**config.mk**
```make
export PLATFORM = ihp-sg13g2
export DESIGN_NAME = uart_rx_core
export DESIGN_NICKNAME = d
export VERILOG_FILES = /design/src/rtl/uart_rx_core.sv
export SDC_FILE = /design/constraint.sdc
export NUM_CORES = 1
export LEC_CHECK = 0
export ABC_AREA = 1
export ABC_CLOCK_PERIOD_IN_PS = 3400
export BUFFER_PORTS_ARGS = -buffer_cell sg13g2_buf_1
export CAP_MARGIN = 5
export CORE_MARGIN = 22
export CORE_UTILIZATION = 42
export CTS_CLUSTER_SIZE = 4
export DETAILED_ROUTE_END_ITERATION = 10
export SLEW_MARGIN = 20
export SYNTH_ARGS = -nofsm -noshare
export SYNTH_HDL_FRONTEND = slang
export SYNTH_SLANG_ARGS = --single-unit
```
**constraint.sdc**
```tcl
create_clock -name clk -period 3.4 [get_ports clk]
set_input_delay 0.17 -clock clk [delete_from_list [all_inputs] [get_ports clk]]
set_output_delay 0.17 -clock clk [all_outputs]
set_load 0.1 [all_outputs]
```
**src/rtl/uart_rx_core.sv**
```systemverilog
// uart_rx_core: 16x oversampling UART receiver.
//
// It deserializes LSB-first frames with 5..9 data bits, optional parity
// (even, odd, stick-0 or stick-1) and 1..2 stop bits. Each bit is the
// majority vote of the samples at oversample counts 7, 8 and 9.
//
// Ports:
//   clk, rst_n        system clock, asynchronous active-low reset
//   rx_en             receiver enable; low forces IDLE and drops a partial frame
//   baud_div          clk cycles per 1/16 bit, minus 1
//   data_bits         data bit count (clamped to 5..9)
//   stop_bits         stop bit count (0 -> 1, 3 -> 2)
//   parity_en         a parity bit follows the data bits
//   parity_mode       0 even, 1 odd, 2 stick-0, 3 stick-1
//   uart_rx           asynchronous serial input, idle high
//   rx_data           received data, right-aligned, unused upper bits 0
//   rx_valid, rx_ready  output handshake (see below)
//   parity_err, frame_err, noise_err  status held with rx_data
//   overrun_err       1-clk pulse when a completed frame was discarded
//   busy              FSM is not in IDLE
//
// Handshake: rx_data and the three held error flags are valid while
// rx_valid is high and stay stable until the cycle in which
// rx_valid && rx_ready, which is the transfer. rx_valid falls on the next
// clock unless a new frame is loaded in that same cycle. A frame that
// completes while rx_valid is high and rx_ready is low is discarded, and
// overrun_err pulses instead.
module uart_rx_core #(
    parameter int DIV_W       = 16,
    parameter int SYNC_STAGES = 2
) (
    input  logic             clk,
    input  logic             rst_n,
    input  logic             rx_en,
    input  logic [DIV_W-1:0] baud_div,
    input  logic [3:0]       data_bits,
    input  logic [1:0]       stop_bits,
    input  logic             parity_en,
    input  logic [1:0]       parity_mode,
    input  logic             uart_rx,
    output logic [8:0]       rx_data,
    output logic             rx_valid,
    input  logic             rx_ready,
    output logic             parity_err,
    output logic             frame_err,
    output logic             noise_err,
    output logic             overrun_err,
    output logic             busy
);

    typedef enum logic [2:0] {
        S_IDLE,
        S_START,
        S_DATA,
        S_PARITY,
        S_STOP
    } state_t;

    state_t state_q, state_d;

    logic [SYNC_STAGES-1:0] sync_q;
    logic                   rx_s;
    logic                   rx_prev_q;

    logic [DIV_W-1:0] cfg_div_q;
    logic [3:0]       cfg_last_q;     // index of the last data bit (4..8)
    logic             cfg_stop2_q;
    logic             cfg_par_en_q;
    logic [1:0]       cfg_mode_q;

    logic [DIV_W-1:0] tick_cnt_q;
    logic [3:0]       samp_cnt_q;
    logic             s7_q, s8_q;
    logic [3:0]       bit_cnt_q;
    logic [8:0]       shift_q;
    logic             pe_q, fe_q, ne_q;

    logic tick, bit_sample, voted, disagree, exp_par, frame_done;

    // Synchronizer; resets to the idle level so reset release is not a start edge.
    assign rx_s = sync_q[SYNC_STAGES-1];

    always_ff @(posedge clk or negedge rst_n) begin
        if (!rst_n) begin
            sync_q    <= '1;
            rx_prev_q <= 1'b1;
        end else begin
            sync_q    <= {sync_q[SYNC_STAGES-2:0], uart_rx};
            rx_prev_q <= rx_s;
        end
    end

    // Configuration is captured continuously in IDLE and frozen for the frame.
    always_ff @(posedge clk or negedge rst_n) begin
        if (!rst_n) begin
            cfg_div_q    <= '0;
            cfg_last_q   <= 4'd7;
            cfg_stop2_q  <= 1'b0;
            cfg_par_en_q <= 1'b0;
            cfg_mode_q   <= 2'd0;
        end else if (state_q == S_IDLE) begin
            cfg_div_q    <= baud_div;
            if (data_bits < 4'd5) begin
                cfg_last_q <= 4'd4;
            end else if (data_bits > 4'd9) begin
                cfg_last_q <= 4'd8;
            end else begin
                cfg_last_q <= data_bits - 4'd1;
            end
            cfg_stop2_q  <= stop_bits[1];   // 2 and 3 both mean two stop bits
            cfg_par_en_q <= parity_en;
            cfg_mode_q   <= parity_mode;
        end
    end

    assign tick       = (state_q != S_IDLE) && (tick_cnt_q == '0);
    assign bit_sample = tick && (samp_cnt_q == 4'd9);
    assign voted      = (s7_q & s8_q) | (s7_q & rx_s) | (s8_q & rx_s);
    assign disagree   = !((s7_q == s8_q) && (s8_q == rx_s));
    assign busy       = (state_q != S_IDLE);

    // Unused upper bits of shift_q are zero, so the reductions see only data.
    always_comb begin
        exp_par = 1'b0;
        case (cfg_mode_q)
            2'd0:    exp_par = ^shift_q;
            2'd1:    exp_par = ~^shift_q;
            2'd2:    exp_par = 1'b0;
            default: exp_par = 1'b1;
        endcase
    end

    always_ff @(posedge clk or negedge rst_n) begin
        if (!rst_n) begin
            state_q <= S_IDLE;
        end else begin
            state_q <= state_d;
        end
    end

    always_comb begin
        state_d    = state_q;
        frame_done = 1'b0;
        if (!rx_en) begin
            state_d = S_IDLE;
        end else begin
            case (state_q)
                S_IDLE: begin
                    if (rx_prev_q && !rx_s) state_d = S_START;
                end
                S_START: begin
                    if (bit_sample) state_d = voted ? S_IDLE : S_DATA;
                end
                S_DATA: begin
                    if (bit_sample && (bit_cnt_q == cfg_last_q)) begin
                        state_d = cfg_par_en_q ? S_PARITY : S_STOP;
                    end
                end
                S_PARITY: begin
                    if (bit_sample) state_d = S_STOP;
                end
                S_STOP: begin
                    // Leave mid-stop-bit so a start edge right after the stop bit is seen.
                    if (bit_sample && (bit_cnt_q[0] == cfg_stop2_q)) begin
                        state_d    = S_IDLE;
                        frame_done = 1'b1;
                    end
                end
                default: state_d = S_IDLE;
            endcase
        end
    end

    // Bit timing and frame accumulation; everything is held cleared in IDLE.
    always_ff @(posedge clk or negedge rst_n) begin
        if (!rst_n) begin
            tick_cnt_q <= '0;
            samp_cnt_q <= 4'd0;
            s7_q       <= 1'b1;
            s8_q       <= 1'b1;
            bit_cnt_q  <= 4'd0;
            shift_q    <= 9'd0;
            pe_q       <= 1'b0;
            fe_q       <= 1'b0;
            ne_q       <= 1'b0;
        end else if (state_q == S_IDLE) begin
            tick_cnt_q <= baud_div;
            samp_cnt_q <= 4'd0;
            bit_cnt_q  <= 4'd0;
            shift_q    <= 9'd0;
            pe_q       <= 1'b0;
            fe_q       <= 1'b0;
            ne_q       <= 1'b0;
        end else begin
            if (tick) begin
                tick_cnt_q <= cfg_div_q;
                samp_cnt_q <= samp_cnt_q + 4'd1;
                if (samp_cnt_q == 4'd7) s7_q <= rx_s;
                if (samp_cnt_q == 4'd8) s8_q <= rx_s;
            end else begin
                tick_cnt_q <= tick_cnt_q - {{(DIV_W-1){1'b0}}, 1'b1};
            end
            if (bit_sample) begin
                ne_q <= ne_q | disagree;
                case (state_q)
                    S_DATA: begin
                        shift_q[bit_cnt_q] <= voted;
                        bit_cnt_q <= (bit_cnt_q == cfg_last_q) ? 4'd0 : bit_cnt_q + 4'd1;
                    end
                    S_PARITY: pe_q <= voted ^ exp_par;
                    S_STOP: begin
                        fe_q      <= fe_q | ~voted;
                        bit_cnt_q <= bit_cnt_q + 4'd1;
                    end
                    default: ;
                endcase
            end
        end
    end

    // Output holding register. The final stop sample is folded in directly
    // because it has not reached fe_q/ne_q yet.
    always_ff @(posedge clk or negedge rst_n) begin
        if (!rst_n) begin
            rx_data     <= 9'd0;
            rx_valid    <= 1'b0;
            parity_err  <= 1'b0;
            frame_err   <= 1'b0;
            noise_err   <= 1'b0;
            overrun_err <= 1'b0;
        end else begin
            overrun_err <= 1'b0;
            if (frame_done) begin
                if (!rx_valid || rx_ready) begin
                    rx_data    <= shift_q;
                    rx_valid   <= 1'b1;
                    parity_err <= pe_q;
                    frame_err  <= fe_q | ~voted;
                    noise_err  <= ne_q | disagree;
                end else begin
                    overrun_err <= 1'b1;
                end
            end else if (rx_valid && rx_ready) begin
                rx_valid <= 1'b0;
            end
        end
    end

endmodule

```
==> PnR_summary.wiki, run 1 <==
{| class="wikitable"
! Metric !! Value
|-
| Run status || finished, violations left
|-
| Violated checks || max-fanout violations
|-
| Critical Path Slowest Stage Cell || sg13g2_nand4_1
|-
| Std-Cell Core Area || 16840 um^2
|-
| Fraction of power consumed by combinational cells || 17.4%
|-
| Die width || 175.3 um
|-
| Number of max-fanout violations in the final report || 1
|-
| Slowest Stage Delay on Critical Path || 280 ps
|-
| Cell row count || 34
|-
| Post-CTS sizing || 0
|-
| Leakage power figure || 572.0 nW
|-
| Type of destination of the critical path || flop
|-
| Library cell with the largest summed area after synthesis || sg13g2_dfrbpq_1
|-
| Routing usage on Metal3 || 9.344%
|-
| Routed via count divided by cell count || 5.594
|-
| Worst hold stages || 3
|-
| Count of buffer and inverter cells on the critical path || 2
|-
| Die Height || 175.3 um
|-
| Syn_area_per_cell || 15.50 um^2
|-
| Total CTS buffers || 17
|-
| Count of TritonRoute iterations in the first routing pass || 4
|-
| Flops & latches, synth || 82
|-
| Final Hold Vio Count || 0
|-
| Clk buf depth || 2
|-
| Final core utilization || 48.73%
|-
| I/O pin count || 45
|-
| Global-route track usage on Metal4 || 0%
|-
| Crit start category || flop
|-
| Synth-to-layout area growth || 13.36%
|-
| Worst slew pin tran || 427.9 ps
|-
| Maximum number of pins on one net before global-route repair || 17
|-
| Hold Path Origin || baud_div[10]
|-
| Internal reg-to-reg setup slack || 850 ps
|-
| I/O Buffers || 43
|-
| Cell internal power dissipation || 0.002051 W
|-
| Finish-stage setup viols || 0
|-
| Worst slew margin relative to its limit || 82.94%
|-
| Antenna violations before repair || 0
|-
| Initial Utilization || 42.99%
|-
| Startpoint-to-endpoint class of the critical path || reg -> reg
|-
| All-layer global routing usage || 5.352%
|-
| Hold WC Path Type || in -> reg
|-
| Switching Power || 0.0006382 W
|-
| Netlist cell types || 25
|-
| Worst-path fanout max || 8
|-
| CTS tree || built
|-
| Post-Place Cell Area || 7673 um^2
|-
| Critical Path, Cell by Cell || nor2_2, nand4_1, nor3_2, nand4_1, nor3_2, nand4_1, nor3_2, nand3_1, nor3_2, nand2_2, buf_1, buf_1, o21ai_1
|-
| Final std cell area, no fill || 8207 um^2
|-
| RD Place Congestion || 0.4984
|-
| Synthesis Warnings || 1
|-
| Count of maximum capacitance violations || 0
|-
| Timing-limited maximum frequency || 391.9 MHz
|-
| Sequential-to-total area share from yosys stat || 55.49%
|-
| Top-area cell type share of the netlist area || 55.49%
|-
| Synth cell count leaders || 87 x sg13g2_nand2_1, 82 x sg13g2_dfrbpq_1, 75 x sg13g2_inv_1, 64 x sg13g2_o21ai_1, 34 x sg13g2_nor2_1
|-
| Total die area || 30730 um^2
|-
| HPWL after detailed placement || 9017 um
|-
| Data required time of the worst path || 3600 ps
|-
| Count leader, synth || sg13g2_nand2_1
|-
| # nets final || 582
|-
| Data arrival, critical path || 2750 ps
|-
| Worst voltage drop across the vdd grid || 3599 uV
|-
| Syn Nets || 497
|-
| Drt initial violations || 88
|-
| Part of the total power dissipated in sequential elements || 59.3%
|-
| Library cell appearing most often on the critical path || sg13g2_nor3_2
|-
| R2R Path Start || tick_cnt_q[0]
|-
| Post-detailed-route count of antenna-violating nets || 0
|-
| Detailed-route wire length per cell || 20.69 um
|-
| Vias in the first global route || 3374
|-
| Cell types with the largest area share after synthesis || sg13g2_dfrbpq_1 55%, sg13g2_nand2_1 8.7%, sg13g2_o21ai_1 8.0%
|-
| Total number of vias || 3155
|-
| Total of fill cells in the finished design || 1014
|-
| Switching part of the total power || 23.72%
|-
| Synthesized netlist cell count || 467
|-
| Power density normalized to cell area || 327.8 nW/um^2
|-
| Area of the mapped netlist || 7239 um^2
|-
| Leading register cell type out of synthesis || sg13g2_dfrbpq_1
|-
| Hold Path Sink || cfg_div_q[10]
|-
| Total number of clock tree sinks || 82
|-
| Skew-Pair Late Insertion Delay || 330 ps
|-
| Post-CTS Setup Inserts || 0
|-
| Metal2 usage || 12.38%
|-
| Hold buffers post-CTS || 2
|-
| CP delay by family, top || simple AND/OR/NAND/NOR gates
|-
| Total Wirelength || 11670 um
|-
| DRC violation count after routing || 0
|-
| Setup TNS || 0 ps
|-
| Period utilization || 75.06%
|-
| GRT busiest layer || Metal2
|-
| Well-Tap Cells || 0
|-
| Share of post-route cells with drive strength above 1 || 4.255%
|-
| Proportion of power drawn by the clock network || 23.3%
|-
| Clock period minus final worst setup slack || 2552 ps
|-
| Unrepaired setup endpoints after global routing || no
|-
| Count of antenna diodes in the layout || 0
|-
| Final max-slew violation count || 0
|-
| Worst-case reg-to-reg path depth || 13
|-
| RR Endpoint || rx_data[0]
|-
| Wire length of the first global-routing pass || 19220 um
|-
| Total gr overflow || 0
|-
| Largest clock skew in the final design || 3.664 ps
|-
| Library cell used as clock root buffer || sg13g2_buf_4
|-
| Htree depth || 4
|-
| Register clock-pin slew on the reported worst setup and hold paths || 30 ps
|}
-- routing by layer --
| layer | vias up | routed length [um] | part of all wire (%) |
|---|---|---|---|
| Metal5 | - | 0 | 0 |
| Metal4 | 0 | 99 | 0.85 |
| Metal3 | 22 | 5571 | 48 |
| Metal2 | 1381 | 6000 | 51 |
| Metal1 | 1752 | - | - |
-- cells by family (layout without fill, tap and decap cells) --
logic type	after synthesis	count (layout)	synth area share, %
multiplexers	3	3	0.7519
flip-flops	82	82	55.49
AND/OR/NAND/NOR	183	183	20.65
AO/OA/AOI/OAI	90	90	11.63
XOR/XNOR	22	22	4.411
buffers and inverters	87	184	7.068
-- layout by cell type (no fill, tap or decap), types with 3 or more instances in the layout --
cell type	Yosys	layout
sg13g2_nand3_1	29	29
sg13g2_mux2_1	3	3
sg13g2_nor2b_1	6	6
sg13g2_xor2_1	6	6
sg13g2_nor3_1	9	9
sg13g2_a21oi_1	17	17
sg13g2_nand4_1	7	7
sg13g2_inv_1	75	89
sg13g2_nor2_1	34	34
sg13g2_dfrbpq_1	82	82
sg13g2_xnor2_1	16	16
sg13g2_a22oi_1	5	5
sg13g2_nor3_2	4	4
sg13g2_nand2_1	87	87
sg13g2_a21o_1	3	3
sg13g2_buf_1	9	74
sg13g2_dlygate4sd3_1	0	4
sg13g2_buf_8	0	16
sg13g2_o21ai_1	64	64
-- how the worst max path moves through the flow --
stage / from / end / depth (start not counted) / slack [ps]
finish: tick_cnt_q[0] / rx_data[0] / 13 / 850
global route: tick_cnt_q[0] / rx_data[0] / 13 / 480
CTS: tick_cnt_q[0] / rx_data[0] / 13 / 790
detailed placement: tick_cnt_q[0] / rx_data[0] / 13 / 800
global placement: tick_cnt_q[0] / rx_data[6] / 13 / 880
floorplan: tick_cnt_q[0] / noise_err / 13 / 1380
-- worst reg2reg max path, stage by stage, from the launching register on --
cell	delay, ps
sg13g2_dfrbpq_1	190
sg13g2_nor2_2	90
sg13g2_nand4_1	230
sg13g2_nor3_2	150
sg13g2_nand4_1	280
sg13g2_nor3_2	200
sg13g2_nand4_1	280
sg13g2_nor3_2	130
sg13g2_nand3_1	170
sg13g2_nor3_2	140
sg13g2_nand2_2	130
sg13g2_buf_1	150
sg13g2_buf_1	160
sg13g2_o21ai_1	120
-- metrics by stage --
step	total power, W	instances	setup slack, ps	hold slack (ps)
after floorplan	0.001946	467	1378	183.6
after CTS	0.002708	562	786.2	5.108
after detailed placement	0.002074	529	801.9	193.5
after global routing	0.002817	564	482.7	0.8975
final	0.002690	564	848.0	19.54
after global placement	0.002060	529	884.6	189.3
-- cell type report --
cell class	instances	area, um^2	area share [%]
repair buffers	78	602.4	7.340
clock inverters	14	76.20	0.9286
multi-input cells	298	2711	33.03
clock buffers	17	391.9	4.776
flip-flops and latches	82	4017	48.95
inverters	75	408.2	4.975
-- sequential cells by signal (all words and copies together) (netlist names) --
name and count:
pe_q 1, rx_valid 1, s8_q 1, bit_cnt_q 4, rx_data 9, cfg_mode_q 2, cfg_div_q 16, state_q 3
tick_cnt_q 16, cfg_last_q 4, noise_err 1, parity_err 1, shift_q 9, s7_q 1, fe_q 1, ne_q 1
cfg_par_en_q 1, rx_prev_q 1, frame_err 1, cfg_stop2_q 1, samp_cnt_q 4, sync_q 2, overrun_err 1
-- power groups by stage --
stage	Combinational, W	Sequential, W	Clock (W)
after detailed placement	0.000465	0.00161	0
after global routing	0.000534	0.00161	0.000675
after global placement	0.000455	0.00161	0
after CTS	0.000469	0.00160	0.000642
final	0.000467	0.00160	0.000627
after floorplan	0.000336	0.00161	0
No activity file was read; power rests on OpenSTA's default activity.
==> inputs of run 2 (changes only) <==
--- a/config.mk
+++ b/config.mk
@@ -6,7 +6,7 @@
 export NUM_CORES = 1
 export LEC_CHECK = 0
 export ABC_AREA = 1
-export ABC_CLOCK_PERIOD_IN_PS = 3400
+export ABC_CLOCK_PERIOD_IN_PS = 2300
 export BUFFER_PORTS_ARGS = -buffer_cell sg13g2_buf_1
 export CAP_MARGIN = 5
 export CORE_MARGIN = 22
==> constraint.sdc (replaced) <==
create_clock -name clk -period 2.3 [get_ports clk]
set_input_delay 0.115 -clock clk [delete_from_list [all_inputs] [get_ports clk]]
set_output_delay 0.115 -clock clk [all_outputs]
set_load 0.1 [all_outputs]
==> run 2 against run 1 <==
Against the previous run:
- the run still ends with max-fanout violations unresolved
- cell count rose by 5.1%
- sequential share of layout area fell by 2.4 points
- total power increased by 49%
- non-clock buffer count is 29 higher
- highest routed layer unchanged
==> PnR_summary.wiki, run 2 (synthesized netlist as in run 1, its figures left out) <==
{| class="wikitable"
! Metric !! Value
|-
| Run status || finished, violations left
|-
| Register clock-pin slew on the reported worst setup and hold paths || 30 ps (about the same)
|-
| Share of post-route cells with drive strength above 1 || 4.722% (+0.47 points)
|-
| Period utilization || 87.56% (+13 points)
|-
| Maximum number of pins on one net before global-route repair || 17 (unchanged)
|-
| Data arrival, critical path || 2220 ps (-530 ps)
|-
| Total Wirelength || 11590 um (-0.67%)
|-
| Hold WC Path Type || in -> reg
|-
| Final Hold Vio Count || 0 (unchanged)
|-
| Data required time of the worst path || 2500 ps (-1100 ps)
|-
| # nets final || 611 (+5.0%)
|-
| Total gr overflow || 0 (unchanged)
|-
| DRC violation count after routing || 0 (unchanged)
|-
| Skew-Pair Late Insertion Delay || 330 ps (about the same)
|-
| Largest clock skew in the final design || 4.967 ps (+1.302 ps)
|-
| Final hold slack || 80.99 ps (+61.44 ps)
|-
| Critical Path, Cell by Cell || nor2_2, nand4_1, nor3_2, nand4_1, nor3_2, nand4_1, buf_2, nor3_2, nand3_1, nor3_2, nand2_2, buf_1, o21ai_1
|-
| RD Place Congestion || 0.4979 (-0.10%)
|-
| Worst voltage drop across the vdd grid || 6129 uV (+70%)
|-
| Count of maximum capacitance violations || 0 (unchanged)
|-
| Total number of clock tree sinks || 82 (unchanged)
|-
| Std-Cell Core Area || 16840 um^2 (unchanged)
|-
| Clk buf depth || 2 (unchanged)
|-
| Library cell appearing most often on the critical path || sg13g2_nor3_2
|-
| Slowest Stage Delay on Critical Path || 190 ps (-90 ps)
|-
| Unrepaired setup endpoints after global routing || no
|-
| Worst slew margin relative to its limit || 83.05% (+0.12 points)
|-
| Type of destination of the critical path || flop
|-
| Die Height || 175.3 um (unchanged)
|-
| All-layer global routing usage || 5.484% (+0.13 points)
|-
| Antenna violations before repair || 0 (unchanged)
|-
| Post-CTS sizing || 0 (unchanged)
|-
| Violated checks || max-fanout violations
|-
| Count of buffer and inverter cells on the critical path || 2 (unchanged)
|-
| Total die area || 30730 um^2 (unchanged)
|-
| Total CTS buffers || 17 (unchanged)
|-
| Leakage power figure || 555.8 nW (-2.8%)
|-
| Initial Utilization || 42.99% (unchanged)
|-
| Cell row count || 34 (unchanged)
|-
| Total number of vias || 3268 (+3.6%)
|-
| Die width || 175.3 um (unchanged)
|-
| Clock period minus final worst setup slack || 2014 ps (-538.0 ps)
|-
| Finish-stage setup viols || 0 (unchanged)
|-
| Post-detailed-route count of antenna-violating nets || 0 (unchanged)
|-
| Worst-path fanout max || 8 (unchanged)
|-
| Commonest non-fill, non-tap cell in the layout || sg13g2_inv_1
|-
| Setup TNS || 0 ps (unchanged)
|-
| Worst slew pin tran || 425.0 ps (-2.888 ps)
|-
| Library cell used as clock root buffer || sg13g2_buf_4
|-
| Final max-slew violation count || 0 (unchanged)
|-
| Well-Tap Cells || 0 (unchanged)
|-
| CTS tree || built
|-
| Startpoint-to-endpoint class of the critical path || reg -> reg
|-
| Routed via count divided by cell count || 5.511 (-1.5%)
|-
| CP delay by family, top || simple AND/OR/NAND/NOR gates
|-
| Critical Path Slowest Stage Cell || sg13g2_dfrbpq_1
|-
| Drt initial violations || 129 (+47%)
|-
| Htree depth || 4 (unchanged)
|-
| Crit start category || flop
|-
| Synth-to-layout area growth || 19.15%
|-
| Vias in the first global route || 3474 (+3.0%)
|-
| I/O pin count || 45 (unchanged)
|-
| Leading cell types in the layout, fill and taps excluded || 89 x sg13g2_inv_1, 87 x sg13g2_nand2_1, 82 x sg13g2_dfrbpq_1
|-
| Count of TritonRoute iterations in the first routing pass || 4 (unchanged)
|-
| Detailed-route wire length per cell || 19.55 um (-5.5%)
|-
| Biggest regs || cfg_div_q (16), tick_cnt_q (16)
|-
| Timing-limited maximum frequency || 496.5 MHz (+27%)
|-
| Count of antenna diodes in the layout || 0 (unchanged)
|-
| Number of max-fanout violations in the final report || 1 (unchanged)
|-
| Power density normalized to cell area || 464.8 nW/um^2 (+42%)
|-
| HPWL after detailed placement || 8856 um (-1.8%)
|-
| I/O Buffers || 43 (unchanged)
|-
| Wire length of the first global-routing pass || 19660 um (+2.2%)
|}
[run 2: per-layer routing]
layer	global-route usage, %	vias up	part of all wire, %	wire [um]
Metal1	-	1817	-	-
Metal2	13.02	1419	51	5937
Metal3	9.321	32	48	5509
Metal4	0	0	1.3	145
Metal5	0	-	0	0
[run 2: path summary, 6_finish.rpt]
check                               from       endpoint  slack, ps  cells after the start
setup / recovery           tick_cnt_q[0]     rx_data[0]        290                     13
hold / removal              data_bits[2]  cfg_last_q[2]         80                      5
setup reg to reg           tick_cnt_q[0]     rx_data[0]        290                     13
hold reg to reg                sync_q[0]      sync_q[1]        200                      0
max in group asynchronous          rst_n     rx_data[5]       1460                      4
min in group asynchronous          rst_n   cfg_div_q[7]        110                      1
[run 2: final cells by class]
cell class	count	area [um^2]
repair buffers	107	1022
flip-flops and latches	82	4017
clock buffers	17	391.9
multi-input cells	298	2711
fillers	974	8216
clock inverters	14	76.20
inverters	75	408.2
[run 2: power breakdown]
group	internal (W)	switching, W
logic	0.000262	0.000461
registers	0.00226	0.000102
clock network	0.000542	0.000386
[run 2: tightest hold or removal path: cells and delay by family]
family | cells | cell delay [ps]
AO/OA/AOI/OAI | 1 | 40
AND/OR/NAND/NOR | 2 | 110
buffers and inverters | 2 | 110
[run 2: timing repair]
action	CTS	global route
endpoints found under the setup margin	0	3
hold endpoints to repair	41	0
hold buffers	25	0
setup buffers	0	2
[run 2: stage by stage]
stage | worst slack [ps] | std cells | power, W | cell area, um^2 | utilization [%]
2_1_floorplan | 278.0 | 467 | 0.002876 | 7239 | -
3_3_place_gp | 324.2 | 535 | 0.003055 | 7733 | 45.92
3_5_place_dp | 289.1 | 535 | 0.003076 | 7733 | 45.92
4_1_cts | 268.7 | 591 | 0.004047 | 8609 | 51.12
5_1_grt | 56.09 | 593 | 0.004217 | 8626 | 51.22
6_report | 286.0 | 593 | 0.004009 | 8626 | 51.22
